This design was run with a modified .lib file in place of the original IHP SG13G2 PDK's. Gate delays, capacitances and power were changed (see the excerpt below), so these are not the results of the original IHP SG13G2. The PDK's .lef, .gds and wire RC files are unchanged.

==> src/rtl/mem_seq_master.sv <==
// Pattern write / read-back sequencer for a single-port valid/ready memory.
// Data for address A is (seed + A) mod 2^WIDTH; windows wrap modulo DEPTH.
module mem_seq_master #(
    parameter int WIDTH      = 8,
    parameter int DEPTH      = 32,
    parameter int ADDR_WIDTH = $clog2(DEPTH)
) (
    input  logic                  clk,
    input  logic                  res,
    input  logic                  start,
    input  logic [1:0]            mode,
    input  logic [ADDR_WIDTH-1:0] start_addr,
    input  logic [ADDR_WIDTH:0]   count,
    input  logic [WIDTH-1:0]      seed,
    output logic                  valid,
    output logic                  wr_rd,
    output logic [ADDR_WIDTH-1:0] addr,
    output logic [WIDTH-1:0]      wdata,
    input  logic [WIDTH-1:0]      rdata,
    input  logic                  ready,
    output logic                  busy,
    output logic                  done,
    output logic                  pass,
    output logic [ADDR_WIDTH:0]   err_count,
    output logic [ADDR_WIDTH-1:0] fail_addr,
    output logic [WIDTH-1:0]      fail_data
);

    localparam int CW = ADDR_WIDTH + 1;
    localparam logic [CW-1:0]         DEPTH_C   = CW'(DEPTH);
    localparam logic [CW-1:0]         ERR_MAX   = {CW{1'b1}};
    localparam logic [CW-1:0]         CNT_ZERO  = {CW{1'b0}};
    localparam logic [ADDR_WIDTH-1:0] ADDR_ZERO = {ADDR_WIDTH{1'b0}};
    localparam logic [ADDR_WIDTH-1:0] LAST_ADDR = ADDR_WIDTH'(DEPTH - 1);
    localparam logic [WIDTH-1:0]      DATA_ZERO = {WIDTH{1'b0}};

    localparam logic [1:0] MODE_WR_RD   = 2'd0;
    localparam logic [1:0] MODE_CONSEC  = 2'd1;
    localparam logic [1:0] MODE_RD_ONLY = 2'd3;

    typedef enum logic [1:0] {
        ST_IDLE  = 2'd0,
        ST_WRITE = 2'd1,
        ST_READ  = 2'd2,
        ST_DONE  = 2'd3
    } state_e;

    function automatic logic [WIDTH-1:0] pattern(input logic [WIDTH-1:0]      s,
                                                 input logic [ADDR_WIDTH-1:0] a);
        return s + WIDTH'(a);
    endfunction

    function automatic logic [ADDR_WIDTH-1:0] addr_inc(input logic [ADDR_WIDTH-1:0] a);
        return (a == LAST_ADDR) ? ADDR_ZERO : a + ADDR_WIDTH'(1);
    endfunction

    function automatic logic [CW-1:0] clamp_len(input logic [CW-1:0] c);
        return (c == CNT_ZERO || c > DEPTH_C) ? DEPTH_C : c;
    endfunction

    state_e                state_q, state_d;
    logic [1:0]            mode_q, mode_d;
    logic [WIDTH-1:0]      seed_q, seed_d;
    logic [ADDR_WIDTH-1:0] base_q, base_d;
    logic [CW-1:0]         len_q, len_d;
    logic [CW-1:0]         idx_q, idx_d;
    logic                  valid_q, valid_d;
    logic                  wr_rd_q, wr_rd_d;
    logic [ADDR_WIDTH-1:0] addr_q, addr_d;
    logic [WIDTH-1:0]      wdata_q, wdata_d;
    logic                  busy_q, busy_d;
    logic                  done_q, done_d;
    logic                  pass_q, pass_d;
    logic [CW-1:0]         err_q, err_d;
    logic [ADDR_WIDTH-1:0] fail_addr_q, fail_addr_d;
    logic [WIDTH-1:0]      fail_data_q, fail_data_d;

    logic                  handshake;
    logic                  last_word;
    logic                  mismatch;
    logic                  run_end;
    logic [ADDR_WIDTH-1:0] addr_next;

    assign handshake = valid_q && ready;
    assign last_word = (idx_q == len_q - CW'(1));
    assign addr_next = addr_inc(addr_q);
    assign mismatch  = (rdata != pattern(seed_q, addr_q));

    // Sequencer: next request, phase changes and error tracking.
    always_comb begin
        state_d     = state_q;
        mode_d      = mode_q;
        seed_d      = seed_q;
        base_d      = base_q;
        len_d       = len_q;
        idx_d       = idx_q;
        valid_d     = valid_q;
        wr_rd_d     = wr_rd_q;
        addr_d      = addr_q;
        wdata_d     = wdata_q;
        busy_d      = busy_q;
        done_d      = 1'b0;
        pass_d      = pass_q;
        err_d       = err_q;
        fail_addr_d = fail_addr_q;
        fail_data_d = fail_data_q;
        run_end     = 1'b0;

        case (state_q)
            ST_IDLE: begin
                if (start) begin
                    mode_d      = mode;
                    seed_d      = seed;
                    base_d      = start_addr;
                    len_d       = clamp_len(count);
                    idx_d       = CNT_ZERO;
                    busy_d      = 1'b1;
                    valid_d     = 1'b1;
                    addr_d      = start_addr;
                    pass_d      = 1'b0;
                    err_d       = CNT_ZERO;
                    fail_addr_d = ADDR_ZERO;
                    fail_data_d = DATA_ZERO;
                    if (mode == MODE_RD_ONLY) begin
                        state_d = ST_READ;
                        wr_rd_d = 1'b0;
                        wdata_d = DATA_ZERO;
                    end else begin
                        state_d = ST_WRITE;
                        wr_rd_d = 1'b1;
                        wdata_d = pattern(seed, start_addr);
                    end
                end else begin
                    busy_d = 1'b0;
                end
            end
            ST_WRITE: begin
                if (handshake) begin
                    if (mode_q == MODE_CONSEC) begin
                        state_d = ST_READ;
                        wr_rd_d = 1'b0;
                        wdata_d = DATA_ZERO;
                    end else if (!last_word) begin
                        addr_d  = addr_next;
                        idx_d   = idx_q + CW'(1);
                        wdata_d = pattern(seed_q, addr_next);
                    end else if (mode_q == MODE_WR_RD) begin
                        state_d = ST_READ;
                        addr_d  = base_q;
                        idx_d   = CNT_ZERO;
                        wr_rd_d = 1'b0;
                        wdata_d = DATA_ZERO;
                    end else begin
                        run_end = 1'b1;
                    end
                end else begin
                    state_d = ST_WRITE;
                end
            end
            ST_READ: begin
                if (handshake) begin
                    if (mismatch) begin
                        err_d = (err_q == ERR_MAX) ? err_q : err_q + CW'(1);
                        if (err_q == CNT_ZERO) begin
                            fail_addr_d = addr_q;
                            fail_data_d = rdata;
                        end else begin
                            fail_addr_d = fail_addr_q;
                        end
                    end else begin
                        err_d = err_q;
                    end
                    if (last_word) begin
                        run_end = 1'b1;
                    end else begin
                        addr_d = addr_next;
                        idx_d  = idx_q + CW'(1);
                        if (mode_q == MODE_CONSEC) begin
                            state_d = ST_WRITE;
                            wr_rd_d = 1'b1;
                            wdata_d = pattern(seed_q, addr_next);
                        end else begin
                            state_d = ST_READ;
                        end
                    end
                end else begin
                    state_d = ST_READ;
                end
            end
            ST_DONE: begin
                state_d = ST_IDLE;
                busy_d  = 1'b0;
            end
            default: begin
                state_d = ST_IDLE;
                valid_d = 1'b0;
                wr_rd_d = 1'b0;
                addr_d  = ADDR_ZERO;
                wdata_d = DATA_ZERO;
                busy_d  = 1'b0;
            end
        endcase

        // The DONE cycle already presents idle request signals.
        if (run_end) begin
            state_d = ST_DONE;
            valid_d = 1'b0;
            wr_rd_d = 1'b0;
            addr_d  = ADDR_ZERO;
            wdata_d = DATA_ZERO;
            done_d  = 1'b1;
            pass_d  = (err_d == CNT_ZERO);
        end else begin
            done_d = 1'b0;
        end
    end

    // State and output registers with synchronous reset.
    always_ff @(posedge clk) begin
        if (res) begin
            state_q     <= ST_IDLE;
            mode_q      <= 2'd0;
            seed_q      <= DATA_ZERO;
            base_q      <= ADDR_ZERO;
            len_q       <= CNT_ZERO;
            idx_q       <= CNT_ZERO;
            valid_q     <= 1'b0;
            wr_rd_q     <= 1'b0;
            addr_q      <= ADDR_ZERO;
            wdata_q     <= DATA_ZERO;
            busy_q      <= 1'b0;
            done_q      <= 1'b0;
            pass_q      <= 1'b0;
            err_q       <= CNT_ZERO;
            fail_addr_q <= ADDR_ZERO;
            fail_data_q <= DATA_ZERO;
        end else begin
            state_q     <= state_d;
            mode_q      <= mode_d;
            seed_q      <= seed_d;
            base_q      <= base_d;
            len_q       <= len_d;
            idx_q       <= idx_d;
            valid_q     <= valid_d;
            wr_rd_q     <= wr_rd_d;
            addr_q      <= addr_d;
            wdata_q     <= wdata_d;
            busy_q      <= busy_d;
            done_q      <= done_d;
            pass_q      <= pass_d;
            err_q       <= err_d;
            fail_addr_q <= fail_addr_d;
            fail_data_q <= fail_data_d;
        end
    end

    assign valid     = valid_q;
    assign wr_rd     = wr_rd_q;
    assign addr      = addr_q;
    assign wdata     = wdata_q;
    assign busy      = busy_q;
    assign done      = done_q;
    assign pass      = pass_q;
    assign err_count = err_q;
    assign fail_addr = fail_addr_q;
    assign fail_data = fail_data_q;

endmodule

==> config.mk <==
export PLATFORM = ihp-sg13g2
export DESIGN_NAME = mem_seq_master
export DESIGN_NICKNAME = d
export VERILOG_FILES = /design/src/rtl/mem_seq_master.sv
export SDC_FILE = /design/constraint.sdc
export NUM_CORES = 1
export LEC_CHECK = 0
export BUFFER_PORTS_ARGS = -buffer_cell sg13g2_buf_2
export CAP_MARGIN = 20
export CORE_MARGIN = 30
export CORE_UTILIZATION = 55
export DETAILED_ROUTE_END_ITERATION = 12
export LIB_FILES = /design/modified/sg13g2_stdcell_typ_1p20V_25C.lib
export PLACE_DENSITY_LB_ADDON = 0.2
export REMOVE_ABC_BUFFERS = 1
export SLEW_MARGIN = 20
export SYNTH_ARGS = -nofsm -noshare
export SYNTH_HDL_FRONTEND = slang
export SYNTH_SLANG_ARGS = --single-unit
==> constraint.sdc <==
create_clock -name clk -period 4.3 [get_ports clk]
set_input_delay 0.86 -clock clk [delete_from_list [all_inputs] [get_ports clk]]
set_output_delay 0.86 -clock clk [all_outputs]
set_load 0.01 [all_outputs]
==> ihp-sg13g2_excerpts/config.mk <==
# Some lines of ihp-sg13g2/config.mk
# A value set with ?= is a default, which the design's own settings replace.
export DONT_USE_CELLS += \
sg13g2_lgcp_1 \
sg13g2_sighold \
sg13g2_slgcp_1 \
sg13g2_dfrbp_2
export IO_PLACER_V ?= Metal2
export IO_PLACER_H ?= Metal3
export MIN_ROUTING_LAYER    ?= Metal2
export MAX_ROUTING_LAYER    ?= Metal5
==> ihp-sg13g2_excerpts/tech.lef <==
# Some lines of ihp-sg13g2/lef/sg13g2_tech.lef
LAYER Metal2
  TYPE ROUTING ;
  DIRECTION VERTICAL ;
  PITCH 0.48 ;
  WIDTH 0.20 ;
END Metal2
LAYER Metal3
  TYPE ROUTING ;
  DIRECTION HORIZONTAL ;
  PITCH 0.42 ;
  WIDTH 0.20 ;
END Metal3
LAYER Metal4
  TYPE ROUTING ;
  DIRECTION VERTICAL ;
  PITCH 0.48 ;
  WIDTH 0.20 ;
END Metal4
LAYER Metal5
  TYPE ROUTING ;
  DIRECTION HORIZONTAL ;
  PITCH 0.42 ;
  WIDTH 0.20 ;
END Metal5
# Some lines of ihp-sg13g2/lef/sg13g2_stdcell.lef
SITE CoreSite
  CLASS CORE ;
  SIZE 0.48 BY 3.78 ;
END CoreSite
==> ihp-sg13g2_excerpts/setRC.tcl <==
# Some lines of ihp-sg13g2/setRC.tcl
# kohm/um and pF/um, for estimates until the routed wires are extracted.
set_layer_rc -layer Metal2 -resistance 2.53519E-03 -capacitance 1.69121E-04
set_layer_rc -layer Metal3 -resistance 1.54329E-03 -capacitance 1.82832E-04
set_layer_rc -layer Metal4 -resistance 6.31424E-04 -capacitance 1.66454E-04
set_layer_rc -layer Metal5 -resistance 6.84051E-04 -capacitance 8.57431E-05
set_wire_rc -signal -resistance 2.07259E-03 -capacitance 1.73072E-04
set_wire_rc -clock -resistance 2.48603E-03 -capacitance 1.44812E-04
==> ihp-sg13g2_excerpts/modified/cells.lib <==
/* modified .lib: these are not the original PDK's values */
/* An excerpt, not the whole library; the values are the modified ones that the flow read. Cells:
   for some kinds of gate, the type with the most instances after synthesis (run 1). It also covers
   part of the worst setup path after layout (run 1). Some of that path's arcs have their delay
   table, with only the index points near the path's slews and loads. Of an arc's conditions, only
   those that set its delay on the path are kept. The other tables are samples, cut to their first
   index points. Everything else is left out. */
/* /design/modified/sg13g2_stdcell_typ_1p20V_25C.lib (modified) */
library (sg13g2_stdcell_typ_1p20V_25C) {
  delay_model : table_lookup;
  capacitive_load_unit (1,pf);
  leakage_power_unit : "1pW";
  time_unit : "1ns";
  voltage_unit : "1V";
  input_threshold_pct_fall : 50;
  input_threshold_pct_rise : 50;
  nom_voltage : 1.2;
  output_threshold_pct_fall : 50;
  output_threshold_pct_rise : 50;
  slew_lower_threshold_pct_fall : 20;
  slew_lower_threshold_pct_rise : 20;
  slew_upper_threshold_pct_fall : 80;
  slew_upper_threshold_pct_rise : 80;
  power_lut_template (POWER_7x7ds1) {
    variable_1 : input_transition_time;
    variable_2 : total_output_net_capacitance;
  }
  lu_table_template (TIMING_DELAY_7x7ds1) {
    variable_1 : input_net_transition;
    variable_2 : total_output_net_capacitance;
  }
  power_lut_template (passive_POWER_7x1ds1) {
    variable_1 : input_transition_time;
  }
  cell (sg13g2_a21oi_1) {
    area : 9.072;
    cell_leakage_power : 66.3967;
    pin (Y) {
      direction : "output";
      function : "!((A1*A2)+B1)";
    }
    pin (A1) {
      direction : "input";
      capacitance : 0.00244128;
      rise_capacitance : 0.0024186;
      fall_capacitance : 0.00246396;
    }
    pin (A2) {
      direction : "input";
      capacitance : 0.00247009;
      rise_capacitance : 0.00250761;
      fall_capacitance : 0.00243256;
    }
    pin (B1) {
      direction : "input";
      capacitance : 0.00233141;
      rise_capacitance : 0.00238853;
      fall_capacitance : 0.00227431;
    }
  }
  cell (sg13g2_a221oi_1) {
    area : 14.5152;
    pin (Y) {
      direction : "output";
      function : "!((A1*A2)+(B1*B2)+C1)";
      timing () {
        related_pin : "A2";
        timing_sense : negative_unate;
        timing_type : combinational;
        when : "(A1 * B1 * !B2 * !C1)";
        cell_rise (TIMING_DELAY_7x7ds1) {
          index_1 ("0.0186, 0.0966, 0.174");
          index_2 ("0.001, 0.0234");
          values ( \
            "0.143531, 0.385118", \
            "0.180154, 0.423262", \
            "0.205034, 0.451599" \
          );
        }
      }
    }
    pin (A1) {
      direction : "input";
      capacitance : 0.00240291;
      rise_capacitance : 0.00238241;
      fall_capacitance : 0.0024234;
    }
    pin (A2) {
      direction : "input";
      capacitance : 0.002432;
      rise_capacitance : 0.00247112;
      fall_capacitance : 0.00239289;
    }
    pin (B1) {
      direction : "input";
      capacitance : 0.00236887;
      rise_capacitance : 0.00236213;
      fall_capacitance : 0.00237561;
    }
    pin (B2) {
      direction : "input";
      capacitance : 0.00244668;
      rise_capacitance : 0.00249905;
      fall_capacitance : 0.00239431;
    }
    pin (C1) {
      direction : "input";
      capacitance : 0.00231328;
      rise_capacitance : 0.00237603;
      fall_capacitance : 0.00225053;
    }
  }
  cell (sg13g2_and2_1) {
    area : 9.072;
    cell_leakage_power : 71.5572;
    pin (X) {
      direction : "output";
      function : "(A*B)";
      timing () {
        related_pin : "A";
        timing_sense : positive_unate;
        timing_type : combinational;
        cell_rise (TIMING_DELAY_7x7ds1) {
          index_1 ("0.0186, 0.0966");
          index_2 ("0.001, 0.0234, 0.039");
          values ( \
            "0.0716013, 0.145889, 0.193088", \
            "0.106366, 0.181705, 0.228822" \
          );
        }
      }
    }
    pin (A) {
      direction : "input";
      capacitance : 0.00203405;
      rise_capacitance : 0.0020355;
      fall_capacitance : 0.00203259;
    }
    pin (B) {
      direction : "input";
      capacitance : 0.0020289;
      rise_capacitance : 0.0020716;
      fall_capacitance : 0.00198619;
    }
  }
  cell (sg13g2_buf_1) {
    area : 7.2576;
    cell_leakage_power : 62.8807;
    pin (X) {
      direction : "output";
      function : "A";
      timing () {
        related_pin : "A";
        timing_sense : positive_unate;
        timing_type : combinational;
        cell_fall (TIMING_DELAY_7x7ds1) {
          index_1 ("0.0966, 0.174, 0.3294");
          index_2 ("0.0234, 0.039, 0.0648");
          values ( \
            "0.137872, 0.171772, 0.227489", \
            "0.15856, 0.192566, 0.248432", \
            "0.188751, 0.222665, 0.278593" \
          );
        }
      }
    }
    pin (A) {
      direction : "input";
      capacitance : 0.00233129;
      rise_capacitance : 0.00236151;
      fall_capacitance : 0.00230107;
    }
  }
  cell (sg13g2_dfrbpq_1) {
    area : 48.9888;
    cell_leakage_power : 260.363;
    pin (Q) {
      direction : "output";
      function : "IQ";
      timing () {
        related_pin : "CLK";
        timing_sense : non_unate;
        timing_type : rising_edge;
        cell_rise (TIMING_DELAY_7x7ds1) {
          index_1 ("0.0186, 0.0966");
          index_2 ("0.001, 0.0234, 0.039");
          values ( \
            "0.135991, 0.192754, 0.230439", \
            "0.168678, 0.225941, 0.263727" \
          );
        }
      }
    }
    pin (CLK) {
      direction : "input";
      capacitance : 0.00196647;
      rise_capacitance : 0.00210824;
      fall_capacitance : 0.00180108;
      internal_power () {
        rise_power (passive_POWER_7x1ds1) {
          index_1 ("0.0186, 0.0966");
          values ( \
            "0.0125934, 0.012153" \
          );
        }
      }
    }
    pin (D) {
      direction : "input";
      capacitance : 0.00100793;
      rise_capacitance : 0.00100077;
      fall_capacitance : 0.0010151;
    }
    pin (RESET_B) {
      direction : "input";
      capacitance : 0.00361153;
      rise_capacitance : 0.00361858;
      fall_capacitance : 0.00360565;
    }
    ff (IQ,IQN) {
      clear : "RESET_B'";
      clocked_on : "CLK";
      next_state : "D";
    }
  }
  cell (sg13g2_inv_1) {
    area : 5.4432;
    cell_leakage_power : 47.8824;
    pin (Y) {
      direction : "output";
      function : "!(A)";
      timing () {
        related_pin : "A";
        timing_sense : negative_unate;
        timing_type : combinational;
        cell_rise (TIMING_DELAY_7x7ds1) {
          index_1 ("0.0186, 0.0966, 0.174");
          index_2 ("0.001, 0.0234");
          values ( \
            "0.0166574, 0.0687665", \
            "0.0322651, 0.103177", \
            "0.040062, 0.130434" \
          );
        }
      }
    }
    pin (A) {
      direction : "input";
      capacitance : 0.0030395;
      rise_capacitance : 0.00309435;
      fall_capacitance : 0.00298465;
    }
  }
  cell (sg13g2_mux2_1) {
    area : 18.144;
    cell_leakage_power : 123.169;
    pin (X) {
      direction : "output";
      function : "(!S*A0)+(S*A1)";
    }
    pin (A0) {
      direction : "input";
      capacitance : 0.00228005;
      rise_capacitance : 0.00231487;
      fall_capacitance : 0.00224523;
    }
    pin (A1) {
      direction : "input";
      capacitance : 0.00236538;
      rise_capacitance : 0.00240006;
      fall_capacitance : 0.0023307;
    }
    pin (S) {
      direction : "input";
      capacitance : 0.00414125;
      rise_capacitance : 0.0041792;
      fall_capacitance : 0.0041033;
    }
  }
  cell (sg13g2_mux2_2) {
    area : 19.9584;
    pin (X) {
      direction : "output";
      function : "(!S*A0)+(S*A1)";
      timing () {
        related_pin : "S";
        timing_sense : negative_unate;
        timing_type : combinational;
        when : "(A0 * !A1)";
        cell_fall (TIMING_DELAY_7x7ds1) {
          index_1 ("0.0186, 0.0966, 0.174, 0.3294");
          index_2 ("0.001, 0.0468, 0.078");
          values ( \
            "0.174356, 0.260024, 0.301483", \
            "0.210716, 0.296658, 0.337903", \
            "0.23394, 0.319671, 0.361098", \
            "0.26734, 0.353023, 0.394242" \
          );
        }
      }
    }
    pin (A0) {
      direction : "input";
      capacitance : 0.00227311;
      rise_capacitance : 0.00230547;
      fall_capacitance : 0.00224073;
    }
    pin (A1) {
      direction : "input";
      capacitance : 0.00235772;
      rise_capacitance : 0.0023902;
      fall_capacitance : 0.00232524;
    }
    pin (S) {
      direction : "input";
      capacitance : 0.00413459;
      rise_capacitance : 0.00417265;
      fall_capacitance : 0.00409652;
    }
  }
  cell (sg13g2_nand2_1) {
    area : 7.2576;
    cell_leakage_power : 80.4331;
    pin (Y) {
      direction : "output";
      function : "!(A*B)";
      internal_power () {
        related_pin : "B";
        rise_power (POWER_7x7ds1) {
          index_1 ("0.0186, 0.0966, 0.174");
          index_2 ("0.001, 0.0234, 0.039");
          values ( \
            "0.00205242, 0.00220766, 0.00218169", \
            "0.00189191, 0.00206443, 0.00206989", \
            "0.00201432, 0.00199954, 0.00203859" \
          );
        }
      }
    }
    pin (A) {
      direction : "input";
      capacitance : 0.00274163;
      rise_capacitance : 0.00278126;
      fall_capacitance : 0.00270201;
    }
    pin (B) {
      direction : "input";
      capacitance : 0.00282921;
      rise_capacitance : 0.00294123;
      fall_capacitance : 0.00271719;
    }
  }
  cell (sg13g2_nand3_1) {
    area : 9.072;
    pin (Y) {
      direction : "output";
      function : "!(A*B*C)";
      timing () {
        related_pin : "A";
        timing_sense : negative_unate;
        timing_type : combinational;
        cell_fall (TIMING_DELAY_7x7ds1) {
          index_1 ("0.0186, 0.0966");
          index_2 ("0.001, 0.0234");
          values ( \
            "0.0342651, 0.14059", \
            "0.0541481, 0.169323" \
          );
        }
      }
    }
    pin (A) {
      direction : "input";
      capacitance : 0.00273578;
      rise_capacitance : 0.00276995;
      fall_capacitance : 0.00270161;
    }
    pin (B) {
      direction : "input";
      capacitance : 0.00285902;
      rise_capacitance : 0.00295916;
      fall_capacitance : 0.00275887;
    }
    pin (C) {
      direction : "input";
      capacitance : 0.00283021;
      rise_capacitance : 0.00294524;
      fall_capacitance : 0.00271519;
    }
  }
  cell (sg13g2_nor2_1) {
    area : 7.2576;
    cell_leakage_power : 88.7281;
    pin (Y) {
      direction : "output";
      function : "!(A+B)";
      timing () {
        related_pin : "A";
        timing_sense : negative_unate;
        timing_type : combinational;
        cell_rise (TIMING_DELAY_7x7ds1) {
          index_1 ("0.0186, 0.0966");
          index_2 ("0.001, 0.0234, 0.039");
          values ( \
            "0.0503375, 0.2075, 0.315235", \
            "0.0787327, 0.244848, 0.352945" \
          );
        }
      }
    }
    pin (A) {
      direction : "input";
      capacitance : 0.00212848;
      rise_capacitance : 0.00210853;
      fall_capacitance : 0.00214843;
    }
    pin (B) {
      direction : "input";
      capacitance : 0.00204334;
      rise_capacitance : 0.00209494;
      fall_capacitance : 0.00199174;
    }
  }
  cell (sg13g2_o21ai_1) {
    area : 9.072;
    cell_leakage_power : 89.9144;
    pin (Y) {
      direction : "output";
      function : "!((A1+A2)*B1)";
      timing () {
        related_pin : "A2";
        timing_sense : negative_unate;
        timing_type : combinational;
        cell_rise (TIMING_DELAY_7x7ds1) {
          index_1 ("0.0186, 0.0966");
          index_2 ("0.001, 0.0234");
          values ( \
            "0.0502961, 0.186073", \
            "0.0755918, 0.216713" \
          );
        }
      }
      internal_power () {
        related_pin : "B1";
        rise_power (POWER_7x7ds1) {
          index_1 ("0.0186, 0.0966");
          index_2 ("0.001, 0.0234, 0.039");
          values ( \
            "0.00170888, 0.00222709, 0.0022194", \
            "0.00155412, 0.00198893, 0.00202825" \
          );
        }
      }
    }
    pin (A1) {
      direction : "input";
      capacitance : 0.0030344;
      rise_capacitance : 0.00311776;
      fall_capacitance : 0.00295103;
    }
    pin (A2) {
      direction : "input";
      capacitance : 0.00300654;
      rise_capacitance : 0.00317479;
      fall_capacitance : 0.00283829;
    }
    pin (B1) {
      direction : "input";
      capacitance : 0.00288867;
      rise_capacitance : 0.00296966;
      fall_capacitance : 0.00280768;
    }
  }
  cell (sg13g2_or2_1) {
    area : 9.072;
    cell_leakage_power : 83.8734;
    pin (X) {
      direction : "output";
      function : "(A+B)";
      timing () {
        related_pin : "A";
        timing_sense : positive_unate;
        timing_type : combinational;
        cell_rise (TIMING_DELAY_7x7ds1) {
          index_1 ("0.0186, 0.0966");
          index_2 ("0.001, 0.0234, 0.039");
          values ( \
            "0.0704584, 0.152926, 0.207217", \
            "0.116913, 0.200035, 0.254393" \
          );
        }
      }
    }
    pin (A) {
      direction : "input";
      capacitance : 0.00219719;
      rise_capacitance : 0.00218878;
      fall_capacitance : 0.00220559;
    }
    pin (B) {
      direction : "input";
      capacitance : 0.00204444;
      rise_capacitance : 0.00209057;
      fall_capacitance : 0.00199829;
    }
  }
  cell (sg13g2_tiehi) {
    area : 7.2576;
    cell_leakage_power : 63.292;
    pin (L_HI) {
      direction : "output";
      function : "1";
    }
  }
  cell (sg13g2_xnor2_1) {
    area : 14.5152;
    cell_leakage_power : 169.447;
    pin (Y) {
      direction : "output";
      function : "!(A^B)";
      timing () {
        related_pin : "B";
        timing_sense : positive_unate;
        timing_type : combinational;
        when : "A";
        cell_rise (TIMING_DELAY_7x7ds1) {
          index_1 ("0.0186, 0.0966, 0.174");
          index_2 ("0.001, 0.0234, 0.039");
          values ( \
            "0.0850899, 0.16862, 0.22213", \
            "0.125414, 0.210828, 0.264835", \
            "0.152099, 0.23863, 0.292896" \
          );
        }
      }
      timing () {
        related_pin : "B";
        timing_sense : non_unate;
        timing_type : combinational;
        cell_rise (TIMING_DELAY_7x7ds1) {
          index_1 ("0.0186, 0.0966, 0.174");
          index_2 ("0.001, 0.0234");
          values ( \
            "0.058925, 0.225263", \
            "0.0942989, 0.270279", \
            "0.116484, 0.313121" \
          );
        }
      }
    }
    pin (A) {
      direction : "input";
      capacitance : 0.0047223;
      rise_capacitance : 0.00475018;
      fall_capacitance : 0.00469442;
    }
    pin (B) {
      direction : "input";
      capacitance : 0.00427418;
      rise_capacitance : 0.00429207;
      fall_capacitance : 0.00425629;
    }
  }
}
Results with the modified .lib:
# Yosys cells after proc, flatten, opt, wreduce, memory -nomap -nowiden
# Cells that the tools add are included.
[op_classes] n_lt_le_gt_ge=1 n_mux=77 n_reduce_logical=20 n_eq_ne=25 n_addsub=7
[ops] cell="2-to-1 mux 8 bit" count=13
[ops] cell="2-to-1 mux 6 bit" count=12
[ops] cell="2-to-1 mux 5 bit" count=12
[ops] cell="adder 8 x 5 -> 8 bit" count=3
[ops] cell="one-hot mux 8 bit (3 select lines)" count=1
[ops] cell="2-to-1 mux 1 bit" count=20
[ops] cell="2-to-1 mux 2 bit" count=10
[ops] cell="logical NOT 6 bit" count=3
[ops] cell="one-hot mux 6 bit (3 select lines)" count=1
[ops] cell="!= test 2 bit (second input constant)" count=8
[ops] cell="one-hot mux 8 bit (2 select lines)" count=1
[ops] cell="one-hot mux 5 bit (3 select lines)" count=1
[ops] cell="AND reduction 7 bit" count=2
[ops] cell="adder 6 x 1 -> 6 bit (second input constant)" count=2
[ops] cell="!= test 3 bit (second input constant)" count=4
[ops] cell="one-hot mux 6 bit (2 select lines)" count=1
[ops] cell="!= test 5 bit (second input constant)" count=2
[ops] cell="one-hot mux 5 bit (2 select lines)" count=1
[ops] cell="!= test 4 bit (second input constant)" count=2
[ops] cell="!= test 8 bit" count=1
[ops] cell="one-hot mux 2 bit (4 select lines)" count=1
[ops] cell="AND reduction 8 bit" count=1
[ops] cell="nonzero test 2 bit" count=4
[ops] cell="equality test 2 bit (second input constant)" count=3
[ops] cell="17 further kinds" count=21
[totals] output_inout_bits=37 in_bits=33 reg_bits=66

# Logic depth before layout (Yosys ltp)
# Gate-level depths: netlist (run 1).
[logic_depth] depth_word=8 mapped_depth=12 mapped_depth_nobuf=9

# Least setup slack after synthesis (run 1)
# OpenSTA, ideal clock, no wires.
[synth_path] path_kind="input port to flip-flop" from="input port start_addr[2]" to="register wdata_q[7], in the netlist wdata[7]" path_stages=10 required_time_ps=4187 slack_ps=2143 arrival_ps=2044 n_path_buf=1 cell_sequence="buf_1 or2_1 a221oi_1 nor4_1 o21ai_1 a21oi_1 nand2_1 xnor2_1 a22oi_1 a21oi_1"
[synth_via] elab_chain_cells=4
[synth_lines] item="from (decl)" line_no="12" rtl="input logic [ADDR_WIDTH-1:0] start_addr,"
[synth_lines] item="adder 8 x 5 -> 8 bit" line_no="50" rtl="return s + WIDTH'(a);"
[synth_lines] item="2-to-1 mux 8 bit" line_no="124" rtl="if (mode == MODE_RD_ONLY) begin"
[synth_lines] item="2-to-1 mux 8 bit" line_no="111" rtl="if (start) begin"
[synth_lines] item="one-hot mux 8 bit (3 select lines)" line_no="109" rtl="case (state_q)"
[synth_lines] item="to (signal assigned)" line_no="247" rtl="wdata_q <= wdata_d;"
[synth_lines] item="to (decl)" line_no="70" rtl="logic [WIDTH-1:0] wdata_q, wdata_d;"
# No other way between the ends. The select of a mux whose other input is x is not followed.
# A chain may end at the register's enable or synchronous reset.

# Final worst setup path (run 1)
[layout_path] from="input port rdata[3]" to="register fail_addr_q[4], in the netlist fail_addr[4]"
[layout_via] elab_chain_cells=3
[layout_lines] item="from (decl)" line_no="19" rtl="input logic [WIDTH-1:0] rdata,"
[layout_lines] item="!= test 8 bit" line_no="87" rtl="assign mismatch = (rdata != pattern(seed_q, addr_q));"
[layout_lines] item="!= test 2 bit (no line)"
[layout_lines] item="AND reduction 5 bit (no line)"
[layout_lines] item="to (signal assigned)" line_no="252" rtl="fail_addr_q <= fail_addr_d;"
[layout_lines] item="to (decl)" line_no="75" rtl="logic [ADDR_WIDTH-1:0] fail_addr_q, fail_addr_d;"
# No other way between the ends.

# The excerpt's cells in the synthesized netlist (run 1)
[synth_cell_usage] lib_cell="nand2_1" count=82 total_area_um2=595.1
[synth_cell_usage] lib_cell="dfrbpq_1" count=66 total_area_um2=3233.3
[synth_cell_usage] lib_cell="o21ai_1" count=58 total_area_um2=526.2
[synth_cell_usage] lib_cell="a21oi_1" count=51 total_area_um2=462.7
[synth_cell_usage] lib_cell="nor2_1" count=49 total_area_um2=355.6
[synth_cell_usage] lib_cell="xnor2_1" count=32 total_area_um2=464.5
[synth_cell_usage] lib_cell="buf_1" count=32 total_area_um2=232.2
[synth_cell_usage] lib_cell="nand3_1" count=27 total_area_um2=244.9
[synth_cell_usage] lib_cell="inv_1" count=19 total_area_um2=103.4
[synth_cell_usage] lib_cell="and2_1" count=12 total_area_um2=108.9
[synth_cell_usage] lib_cell="mux2_1" count=11 total_area_um2=199.6
[synth_cell_usage] lib_cell="a221oi_1" count=11 total_area_um2=159.7
[synth_cell_usage] lib_cell="or2_1" count=6 total_area_um2=54.4
[synth_cell_usage] lib_cell="mux2_2" count=1 total_area_um2=20.0
[synth_cell_usage] lib_cell="tiehi" count=1 total_area_um2=7.3
[synth_cell_usage] lib_cell="other types (24)" count=129 total_area_um2=1523.5
[synth_cell_usage] lib_cell="total" count=587 total_area_um2=8291.2

# Slew, load and delay along the final worst setup path (run 1)
# With extracted wires. A load is pins plus wire; the timer also models wire resistance, so a delay can differ from the table's value at that load.
[layout_path_start] path_kind="input port to flip-flop" input_arrival_ns=0.8600
[layout_arcs] lib_cell="buf_2" pins="A to X" edges="fall to fall" wire_delay_in_ns=0.0001 in_slew_ns=0.0002 fanout=2 load_pF=0.0083 cell_delay_ns=0.0603 t_out_ns=0.9204
[layout_arcs] lib_cell="xnor2_1" pins="B to Y" edges="fall to rise" wire_delay_in_ns=0.0001 in_slew_ns=0.0242 fanout=2 load_pF=0.0112 cell_delay_ns=0.1374 t_out_ns=1.0578
[layout_arcs] lib_cell="xnor2_1" pins="B to Y" edges="rise to rise" wire_delay_in_ns=0.0001 in_slew_ns=0.1621 fanout=1 load_pF=0.0082 cell_delay_ns=0.1756 t_out_ns=1.2336
[layout_arcs] lib_cell="mux2_2" pins="S to X" edges="rise to fall" wire_delay_in_ns=0.0001 in_slew_ns=0.1417 fanout=1 load_pF=0.0066 cell_delay_ns=0.2346 t_out_ns=1.4683
[layout_arcs] lib_cell="o21ai_1" pins="A2 to Y" edges="fall to rise" wire_delay_in_ns=0.0001 in_slew_ns=0.0456 fanout=1 load_pF=0.0032 cell_delay_ns=0.0729 t_out_ns=1.5413
[layout_arcs] lib_cell="nand3_1" pins="A to Y" edges="rise to fall" wire_delay_in_ns=0.0000 in_slew_ns=0.0652 fanout=2 load_pF=0.0101 cell_delay_ns=0.0916 t_out_ns=1.6329
[layout_arcs] lib_cell="a221oi_1" pins="A2 to Y" edges="fall to rise" wire_delay_in_ns=0.0001 in_slew_ns=0.0852 fanout=3 load_pF=0.0122 cell_delay_ns=0.2966 t_out_ns=1.9296
[layout_arcs] lib_cell="o21ai_1" pins="A1 to Y" edges="rise to fall" wire_delay_in_ns=0.0001 in_slew_ns=0.2592 fanout=8 load_pF=0.0310 cell_delay_ns=0.2300 t_out_ns=2.1598
[layout_arcs] lib_cell="buf_1" pins="A to X" edges="fall to fall" wire_delay_in_ns=0.0006 in_slew_ns=0.1843 fanout=8 load_pF=0.0304 cell_delay_ns=0.1757 t_out_ns=2.3361
[layout_arcs] lib_cell="buf_1" pins="A to X" edges="fall to fall" wire_delay_in_ns=0.0001 in_slew_ns=0.0983 fanout=8 load_pF=0.0291 cell_delay_ns=0.1506 t_out_ns=2.4868
[layout_arcs] lib_cell="o21ai_1" pins="A1 to Y" edges="fall to rise" wire_delay_in_ns=0.0001 in_slew_ns=0.0933 fanout=1 load_pF=0.0029 cell_delay_ns=0.0928 t_out_ns=2.5797
[layout_path_end] arrival_ns=2.5797 required_time_ns=4.5121 slack_ns=1.9324

Results with the modified .lib:
==> results of run 1 <==
-- state kept, by name (all words and copies together) (netlist names), 2 cells and up --
register / cells
err_count: 6
base_q: 5
addr: 5
mode_q: 2
seed_q: 8
fail_data: 8
len_q: 6
idx_q: 6
state_q: 2
wdata: 8
fail_addr: 5
-- per-stage QoR --
step	cell area [µm²]	total power, µW	setup WS (ns)	utilization (%)
2_1_floorplan	8268	1200	1.880	-
3_3_place_gp	9155	1303	1.723	61.84
3_5_place_dp	9155	1313	1.615	61.84
4_1_cts	9649	1898	1.957	65.17
5_1_grt	9649	1960	1.749	65.17
6_report	9649	1886	1.932	65.17
-- where the power goes --
group          switching, µW  internal (µW)
sequential              24.5           1010
combinational            150            123
clock                    167            414
total                    342           1540
-- cells in the final DEF, fill, tap and decap left out, types with 2 or more instances in the layout --
master / instances
nand2_1: 82
buf_2: 69
dfrbpq_1: 66
tiehi: 66
o21ai_1: 58
a21oi_1: 51
buf_1: 50
nor2_1: 49
xnor2_1: 32
nand3_1: 27
nor3_1: 22
inv_1: 19
nor2b_1: 17
a22oi_1: 16
buf_8: 16
and2_1: 12
mux2_1: 11
a221oi_1: 11
xor2_1: 11
nand2b_1: 8
a21o_1: 8
nand4_1: 6
nand3b_1: 6
or2_1: 6
nor4_1: 4
or3_2: 3
nand2_2: 2
nor2_2: 2
or3_1: 2
-- per-layer routing --
metal / share of wire (%) / routed length, µm
Metal4: 3.5 / 600
Metal5: 0.099 / 17
Metal3: 41 / 6986
Metal2: 56 / 9494
-- cell families (layout without fill, tap and decap cells) --
logic type | after synthesis | after routing
AND/OR/NAND/NOR | 251 | 251
AO/OA/AOI/OAI | 145 | 145
buffers and inverters | 68 | 156
flip-flops | 66 | 66
XOR/XNOR | 43 | 43
multiplexers | 13 | 13
other | 1 | 66
-- final timing paths --
path                                     to  slack, ns
setup / recovery  fail_addr[4]$_SDFFE_PP0P_       1.93
hold / removal    fail_addr[1]$_SDFFE_PP0P_       0.24
setup reg to reg      wdata[4]$_SDFFE_PP0P_       2.03
hold reg to reg   fail_addr[1]$_SDFFE_PP0P_       0.24
-- cell type report --
type | instances | area (µm²) | area share, %
Sequential cell | 66 | 3233 | 33.51
Inverter | 20 | 110.7 | 1.147
Clock buffer | 31 | 493.5 | 5.115
Multi-Input combinational cell | 452 | 4445 | 46.07
Timing Repair Buffer | 105 | 887.2 | 9.195
Tie cell | 66 | 479.0 | 4.964
-- Yosys cell counts (all sizes together) --
library cell	n	area share, %
nand3	27	3.0
or4	1	0.18
a21oi	52	5.8
mux2	12	2.6
nand4	6	0.79
buf	47	5.8
and4	1	0.18
and2	12	1.3
a21o	8	1.2
o21ai	58	6.3
xnor2	32	5.6
nand2	84	7.4
dlygate4sd2	1	0.18
nor3	22	2.4
or3	5	0.83
tiehi	1	0.088
nor4	4	0.53
xor2	11	1.9
nor2	51	4.6
a221oi	11	1.9
dfrbpq	66	39
or2	6	0.66
nand2b	8	0.88
nand3b	6	0.92
nor2b	17	1.9
inv	20	1.3
a22oi	16	2.1
mux4	1	0.46
and3	1	0.15
-- worst register-to-register path, stage delays in order, from the launching register on --
cell and delay (ns):
dfrbpq_1 0.18, xnor2_1 0.15, mux2_1 0.17, nand3b_1 0.06, a221oi_1 0.51, nor2b_1 0.39
nor2_1 0.24, buf_1 0.17, buf_1 0.13, o21ai_1 0.10, a21oi_1 0.06
==> results.md, run 1 <==
- Clock latency reported for the late side of the worst-skew pair: 0.32 ns
- Failing checks: fanout limit
- Critical path's slowest cell: a221oi_1
- Maximum frequency from static timing analysis: 422.4 MHz
- CP dominant cell by count: o21ai_1
- Setup tns final: 0 ns
- Leakage: ~0.35 µW
- Grt ovf: 0
- Die footprint: 33410 µm²
- Horiz. Die Dim: 182.8 µm
- Share of the yosys chip area belonging to registers: about two fifths
- WL final: 17.10 mm
- Hold Violations, Final: 0
- Total vias in the final route: 4375
- CP Cell Sequence: buf_2 -> xnor2_1 -> xnor2_1 -> mux2_2 -> o21ai_1 -> nand3_1 -> a221oi_1 -> o21ai_1 -> buf_1 -> buf_1 -> o21ai_1
- Metal2 track utilization from global routing: 18.52%
- Reg2reg start: idx_q[2]$_SDFFE_PP0P_
- Count of antenna diodes in the layout: 0
- Metal4 layer usage reported by global route: 0.02648%
- Count of filler cells inserted in the layout: 795
- Cell at the root of the clock tree: buf_4
- Stage delay of the slowest cell on the critical path: 0.30 ns
- Metal3 layer usage reported by global route: 10.05%
- Wire length of the first global-routing pass: 26.97 mm
- Setup repair after global routing missed its margin: false
- Worst Reg-to-Reg Cells: 10
- Cell count after placement: 709
- Worst hold path stage count: 2
- Simple-gate share of the synthesized area: about 26%
- Final-layout worst hold slack: 0.2419 ns
- PostCTS Resize Cnt: 0
- Placeable core region: 14810 µm²
- Total of max-cap violations: 0
- Logic depth of the worst path, buffers included: 11
- Post-CTS setup buffers: 0
- Clock-pin slew on the worst setup and hold paths: roughly 0.03 ns
- CP Data Required Time: about 4.5 ns
- Number of well-tap cells placed: 0
- Maximum number of pins on one net before global-route repair: 17
- XOR/XNOR share of the synthesized area: 7.528%
- Worst Setup Start Kind: primary input
- Top delay family on crit path: compound AO/OA/AOI/OAI gates
- Maximum root-to-sink buffer count: 2
- Portion of the clock cycle consumed by the worst path in the final layout: 55.06%
- Initial antenna violation count: 0
- DR vias/cell: 5.912
- Source of the worst hold timing path: fail_addr[1]$_SDFFE_PP0P_
- Buffers plus inverters on the worst setup path: 3
- Class of the worst hold path: flop to flop
- IR Drop Worst-Case VDD: between 5000 and 6000 µV
- Wire per inst: ~23 µm
- First-pass detailed-route iteration total: 4
- Count of hold buffers inserted by post-cts repair: 0
- Via count of the first global-routing pass: ~4200
- Final setup fails: 0
- Setup crit start: rdata[3]
- Worst Path Max Fanout: 8
- Run status: finished, violations left
- Number of port buffers: 69
- Endpoint arrival time on the critical path: 2.58 ns
- Global-route usage over all layers: 6.911%
- Total clock buffers created by CTS: 17
- Unique cell type count in the Yosys netlist: 39
- Vert. Die Dim: 182.8 µm
- Start-to-end type of the worst setup path: primary input to flop
- Placer Congestion: roughly 0.52
- Initial Utilization: 56.00%
- Number of pins with negative max-slew slack in the final report: 0
- # IOs: 70
- Number of synthesized register bits: 66
- Critical Path Sink Type: flop
- Number of clock sinks: 66
- Antenna Violating Nets Remaining: 0
- Headroom to the max-slew limit: 77.25%
- Average cell area after synthesis: roughly 14 µm²
- Clock period minus worst slack: ~2.4 ns
- Total power density per cell area: 195.5 nW/µm²
- Compound-Gate Fraction of Synth Area: 17.35%
- Max-fanout violation count: 1
- Worst Max-Slew Pin Slew: around 0.57 ns
- Main combinational cell family by area after synthesis: simple AND/OR/NAND/NOR gates
- Yosys synthesis warning count: 1
- Netlist Area Pre-Place: 8292 µm²
- # nets final: 761
- Remaining design rule violation count: 0
- Count of mapped cells out of synthesis: a little under 600
- Number of standard cells in the final layout excluding fillers: 740
- Number of DRC markers in iteration 0: 288
- Relative area change from synthesis to final layout: 16.37%
- Placement Rows: 32
- Most heavily used metal layer in global routing: Metal2
- DP Wirelength: 13.85 mm
- Fraction of final layout cells sized beyond drive strength 1: around 13%
- Level count of the clock H-tree: 4
- Setup clock skew after layout: between 0.004 and 0.005 ns
- Clock tree from TritonCTS: done
- Multiplexer share of the synthesized area: 3.107%
Power figures use the tool's default switching activity.
==> run 2: changes to the inputs <==
- ABC_AREA: not set -> 1
- CORE_UTILIZATION: 55 -> 53
- clock period: 4.3 -> 1.9 ns (I/O delays scaled with it)
Results with the modified .lib:
==> results.md, run 2 <==
- Clock-pin slew on the worst setup and hold paths: 0.03 ns
- Headroom to the max-slew limit: 91.31%
- Clock latency reported for the late side of the worst-skew pair: 0.32 ns
- Wire length of the first global-routing pass: 27.14 mm
- Setup clock skew after layout: 0.005525 ns
- Stage delay of the slowest cell on the critical path: approximately 0.16 ns
- Run status: finished, violations left
- Remaining design rule violation count: 0
- CP dominant cell by count: inv_1
- Number of pins with negative max-slew slack in the final report: 0
- Placement Rows: 33
- Number of well-tap cells placed: 0
- Count of mapped cells out of synthesis: 699
- Endpoint arrival time on the critical path: 1.91 ns
- Number of synthesized register bits: 66
- Setup repair after global routing missed its margin: false
- Max-fanout violation count: 1
- Top delay family on crit path: buffers and inverters
- Initial Utilization: a little over half
- Start-to-end type of the worst setup path: flop to flop
- Initial antenna violation count: 0
- Total Power Consumption: between 4000 and 5000 µW
- WL final: 17.08 mm
- Routed length on Metal4: ~1.1 mm
- # nets final: 890
- Maximum number of pins on one net before global-route repair: 17
- Hold Violations, Final: 0
- Placer Congestion: 0.4990
- Grt ovf: 0
- Worst Path Max Fanout: 8
- Synth Flop Type: dfrbpq_1
- Total of max-cap violations: 0
- Buffers plus inverters on the worst setup path: 8
- Commonest non-fill, non-tap cell in the layout: nand2_1
- Setup tns final: 0 ns
- Most repeated cell in the gate-level netlist after synthesis: nand2_1
- Total power density per cell area: approximately 470 nW/µm²
- Number of port buffers: 69
- DP Wirelength: 14.18 mm
- Class of the worst hold path: flop to flop
- Wire per inst: 19.65 µm
- Leakage: 0.3852 µW
- Portion of the clock cycle consumed by the worst path in the final layout: 88.85%
- # IOs: 70
- Global-route usage over all layers: about 7%
- XOR/XNOR share of the synthesized area: 3.487%
- Routed length on Metal3: 6.896 mm
- Fraction of final layout cells sized beyond drive strength 1: 12.08%
- CP Cell Sequence: inv_1 -> nand3_1 -> inv_1 -> nand3_1 -> xnor2_1 -> nand3_1 -> inv_1 -> nand2_1 -> inv_1 -> a21o_1 -> inv_1 -> nand2_1 -> inv_1 -> buf_1 -> o21ai_1 -> a21o_1 -> inv_1
- Yosys synthesis warning count: 1
- Multiplexer share of the synthesized area: 0%
- Final setup fails: 0
- Leading cell types in the layout, fill and taps excluded: nand2_1, inv_1, nand3_1
- Main combinational cell family by area after synthesis: simple AND/OR/NAND/NOR gates
- Maximum root-to-sink buffer count: 2
- First-pass detailed-route iteration total: 4
- Compound-Gate Fraction of Synth Area: 9.588%
- Critical Path Sink Type: flop
- Horiz. Die Dim: 185.3 µm
- Count of antenna diodes in the layout: 0
- Post-synth top area share: 38.83%
- Level count of the clock H-tree: 4
- Simple-gate share of the synthesized area: 34.15%
- Maximum frequency from static timing analysis: slightly below 600 MHz
- CP Data Required Time: 2.12 ns
- Synth top cells by count: nand2_1, inv_1, nand3_1, dfrbpq_1, o21ai_1
- Die footprint: 34350 µm²
- Worst Max-Slew Pin Slew: 0.2179 ns
- Count of hold buffers inserted by post-cts repair: 0
- Via count of the first global-routing pass: between 4000 and 5000
- Worst Setup Start Kind: flop
- Placeable core region: 15570 µm²
- Number of DRC markers in iteration 0: 186
- Synth top area cells: dfrbpq_1, nand2_1, inv_1, nand3_1, o21ai_1
- Netlist Area Pre-Place: roughly 8300 µm²
- Total vias in the final route: 4468
- IR Drop Worst-Case VDD: 10790 µV
- Clock tree from TritonCTS: done
- Largest area contributor in the synthesized netlist: dfrbpq_1
- Cell at the root of the clock tree: buf_4
- Number of clock sinks: 66
- Share of the yosys chip area belonging to registers: between 30% and 40%
- Average cell area after synthesis: 11.91 µm²
- DR vias/cell: 5.142
- Unique cell type count in the Yosys netlist: 26
- Total clock buffers created by CTS: 17
- Vert. Die Dim: roughly 190 µm
- Failing checks: fanout limit
- Antenna Violating Nets Remaining: 0
- Routed Metal2 length: 9.098 mm
- Clock period minus worst slack: 1.688 ns
- Relative area change from synthesis to final layout: 18.46%
- Critical path's slowest cell: buf_1
[run 2: cell types whose count changed after synthesis, sizes merged, moves of 12 or more]
cell / previous run / this run
inv: 20 / 168
nand2: 84 / 190
nand3: 27 / 92
a21oi: 52 / 10
nor2: 51 / 12
buf: 47 / 18
nand2b: 8 / 32
nor3: 22 / 1
xnor2: 32 / 12
nor2b: 17 / 0
a22oi: 16 / 0
mux2: 12 / 0
[run 2: worst paths after layout]
kind / startpoint / end / slack (ns) / depth (start not counted)
worst max-delay path: len_q[0]$_SDFFE_PP0P_ / addr[3]$_SDFFE_PP0P_ / 0.21 / 17
worst min-delay path: pass$_SDFFE_PP0P_ / pass$_SDFFE_PP0P_ / 0.25 / 2
worst max register to register: len_q[0]$_SDFFE_PP0P_ / addr[3]$_SDFFE_PP0P_ / 0.21 / 17
worst min register to register: pass$_SDFFE_PP0P_ / pass$_SDFFE_PP0P_ / 0.25 / 2
[run 2: metrics by stage]
stage | hold WS (ns) | utilization [%] | std cells | worst slack [ns] | area (µm²)
6_report | 0.2489 | 63.36 | 869 | 0.2118 | 9863
4_1_cts | 0.2412 | 63.35 | 869 | 0.1756 | 9861
5_1_grt | 0.2403 | 63.36 | 869 | 0.006140 | 9863
2_1_floorplan | 0.2468 | - | 746 | 0.4959 | 8575
3_3_place_gp | 0.2396 | 60.17 | 838 | 0.2371 | 9368
3_5_place_dp | 0.2496 | 60.17 | 838 | 0.1838 | 9368
[run 2: power by group]
part	total, µW	internal (µW)	switching, µW
sequential	2440	2370	71.7
clock	1310	937	370
combinational	874	378	497
[run 2: kinds of logic after synthesis]
group,count (synthesis)
and+or+nand+nor,344
buffers and inverters,186
AOI/OAI and AO/OA,82
DFF,66
xor gates and xnor gates,20
other,1
[run 2: timing repair]
| action | CTS | global route |
|---|---|---|
| setup endpoints to repair | 0 | 3 |
| gates resized for setup | 0 | 1 |
| endpoints found under the hold margin | 0 | 0 |
| setup buffers | 0 | 0 |
[run 2: worst min-delay path: stages (launching register included)]
cell      delay, ns
dfrbpq_1       0.15
nand3_1        0.03
nand2_1        0.03
[run 2: final cells by class]
| class | instances | area (µm²) |
|---|---|---|
| fill | 874 | 5704 |
| multi-input combinational | 446 | 3932 |
| sequential | 66 | 3233 |
| inverter | 168 | 930.8 |
| timing repair buffer | 92 | 794.7 |
| clock buffer | 31 | 493.5 |
| tie | 66 | 479.0 |
[run 2: metal layers]
layer	vias up	track usage [%]	part of all wire (%)
Metal1	2453	-	-
Metal2	1852	18.36	53
Metal3	161	9.973	40
Metal4	2	0.1562	6.3
Metal5	-	0	0.082
==> run 3: changes to the inputs <==
- PLACE_DENSITY_LB_ADDON: 0.2 -> 0.05
- SLEW_MARGIN: 20 -> not set
Results with the modified .lib:
==> results.md, run 3 (synthesis gave the netlist of run 2 again) <==
- Run status: finished, violations left
- Failing checks: fanout limit
- Vert. Die Dim: 185.3 µm
- Worst hold path stage count: 2
- Maximum root-to-sink buffer count: 2
- CP Data Required Time: 2.13 ns
- Worst Path Max Fanout: 8
- Number of pins with negative max-slew slack in the final report: 0
- Class of the worst hold path: primary input to flop
- Number of well-tap cells placed: 0
- Total vias in the final route: 4509
- Number of DRC markers in iteration 0: 233
- Placer Congestion: 0.4889
- IR Drop Worst-Case VDD: 12000 µV
- Setup repair after global routing missed its margin: false
- Relative area change from synthesis to final layout: 18.76%
- Switching share of power: 20.64%
- # nets final: 893
- Total Power Consumption: 4646 µW
- Fraction of final layout cells sized beyond drive strength 1: between 10% and 20%
- Area used by multi-input combinational logic: 3932 µm²
- Maximum number of pins on one net before global-route repair: 17
- Proportion of power drawn by flip-flops and latches: 52.6%
- Placement Rows: 33
- DR vias/cell: 5.171
- Post-route cell area: 9888 µm²
- Cell at the root of the clock tree: buf_4
- Placeable core region: 15570 µm²
- Clock tree from TritonCTS: done
- Commonest non-fill, non-tap cell in the layout: nand2_1
- Comb power frac: 19.0%
- Utilization of the core after routing: between 60% and 70%
- Leakage: 0.3847 µW
- Count of filler cells inserted in the layout: 867
- Wire per inst: 20.11 µm
- Worst Max-Slew Pin Slew: between 0.2 and 0.25 ns
- Setup clock skew after layout: 0.004190 ns
- Clk pwr share: 28.4%
- Initial Utilization: 53.48%
- Global-route usage over all layers: about 7.0%
- Cell Int Power: 3687 µW
- First-pass detailed-route iteration total: 5
- Source of the worst hold timing path: res
- Grt ovf: 0
- Worst Reg-to-Reg Cells: 20
- Endpoint arrival time on the critical path: approximately 1.9 ns
- Number of clock sinks: 66
- Clock latency reported for the late side of the worst-skew pair: 0.33 ns
- Placed Area: 9370 µm²
- Total power density per cell area: ~470 nW/µm²
- Antenna Violating Nets Remaining: 0
- Number of port buffers: slightly below 70
- Start-to-end type of the worst setup path: flop to flop
- WL final: 17.54 mm
- # IOs: 70
- Reg2reg start: addr[1]$_SDFFE_PP0P_
- Critical Path Sink Type: flop
- Initial antenna violation count: 0
- Maximum frequency from static timing analysis: 595.6 MHz
- Clock period minus worst slack: around 1.7 ns
- Wire length of the first global-routing pass: 27.66 mm
- Net Sw Power: approximately 960 µW
- Max-fanout violation count: 1
- Worst Setup Start Kind: flop
- Setup tns final: 0 ns
- Setup crit start: addr[1]$_SDFFE_PP0P_
- Combined flip-flop and latch cell area: 3233 µm²
- Headroom to the max-slew limit: 90.83%
- Clock-pin slew on the worst setup and hold paths: roughly 0.030 ns
- Via count of the first global-routing pass: 4362
- DP Wirelength: 14.43 mm
- Total of max-cap violations: 0
- Count of antenna diodes in the layout: 0
- Die footprint: 34350 µm²
- Level count of the clock H-tree: 4
- Final setup fails: 0
- Leading cell types in the layout, fill and taps excluded: nand2_1, inv_1, nand3_1
- Remaining design rule violation count: 0
- Total clock buffers created by CTS: 17
- Portion of the clock cycle consumed by the worst path in the final layout: 88.37%
- Hold Violations, Final: 0
- Horiz. Die Dim: 185.3 µm
[run 3: changes by cell type in the layout (fill, tap and decap cells not counted), sizes merged]
cell and change:
buf +3
[run 3: timing repair]
item,in CTS,in global routing
gates resized for setup,0,2
setup endpoints to repair,0,10
setup buffers,0,3
hold buffers,0,0
[run 3: worst max-delay path: stages, from the launching register on]
cell and delay [ns]:
dfrbpq_1 0.22, nor2_2 0.09, o21ai_1 0.13, nand2_2 0.06
nand3_1 0.05, nand3_1 0.12, nand2_2 0.07, nand3_1 0.08
nand2b_1 0.09, nand2_2 0.03, nand3_1 0.11, nand2_2 0.08
inv_4 0.04, nand4_1 0.04, nand2_2 0.08, inv_4 0.05
buf_1 0.10, nand2_1 0.04, o21ai_1 0.03, nand2_1 0.04
inv_1 0.02
[run 3: per-stage QoR]
step	worst slack, ns	instances	hold WS (ns)
2_1_floorplan	0.4959	746	0.2468
3_3_place_gp	0.2324	838	0.2443
3_5_place_dp	0.1756	838	0.2460
4_1_cts	0.1550	869	0.2241
5_1_grt	0.01874	872	0.2238
6_report	0.2210	872	0.2344
[run 3: worst paths after layout]
check	endpoint	slack (ns)
worst min register to register	pass$_SDFFE_PP0P_	0.25
worst max-delay path	fail_addr[0]$_SDFFE_PP0P_	0.22
worst min-delay path	done$_SDFF_PP0_	0.23
worst max register to register	fail_addr[0]$_SDFFE_PP0P_	0.22
[run 3: final cells by class]
| type | instances | area share (%) |
|---|---|---|
| Clock buffer | 31 | 4.991 |
| Timing Repair Buffer | 95 | 8.294 |
| Sequential cell | 66 | 32.70 |
| Inverter | 168 | 9.413 |
| Tie cell | 66 | 4.844 |
| Multi-Input combinational cell | 446 | 39.76 |
[run 3: power by group through the flow]
stage / Sequential [µW] / Clock (µW) / Combinational [µW]
floorplan: 2460 / 0 / 562
global placement: 2460 / 0 / 864
detailed placement: 2460 / 0 / 878
CTS: 2440 / 1350 / 885
global route: 2460 / 1410 / 997
finish: 2440 / 1320 / 884
[run 3: layer usage]
| layer | vias to the layer above | track usage [%] | routed length [µm] |
|---|---|---|---|
| Metal1 | 2458 | - | - |
| Metal2 | 1903 | 19.06 | 9626 |
| Metal3 | 148 | 10.10 | 7165 |
| Metal4 | 0 | 0 | 744 |
| Metal5 | - | 0 | 0 |
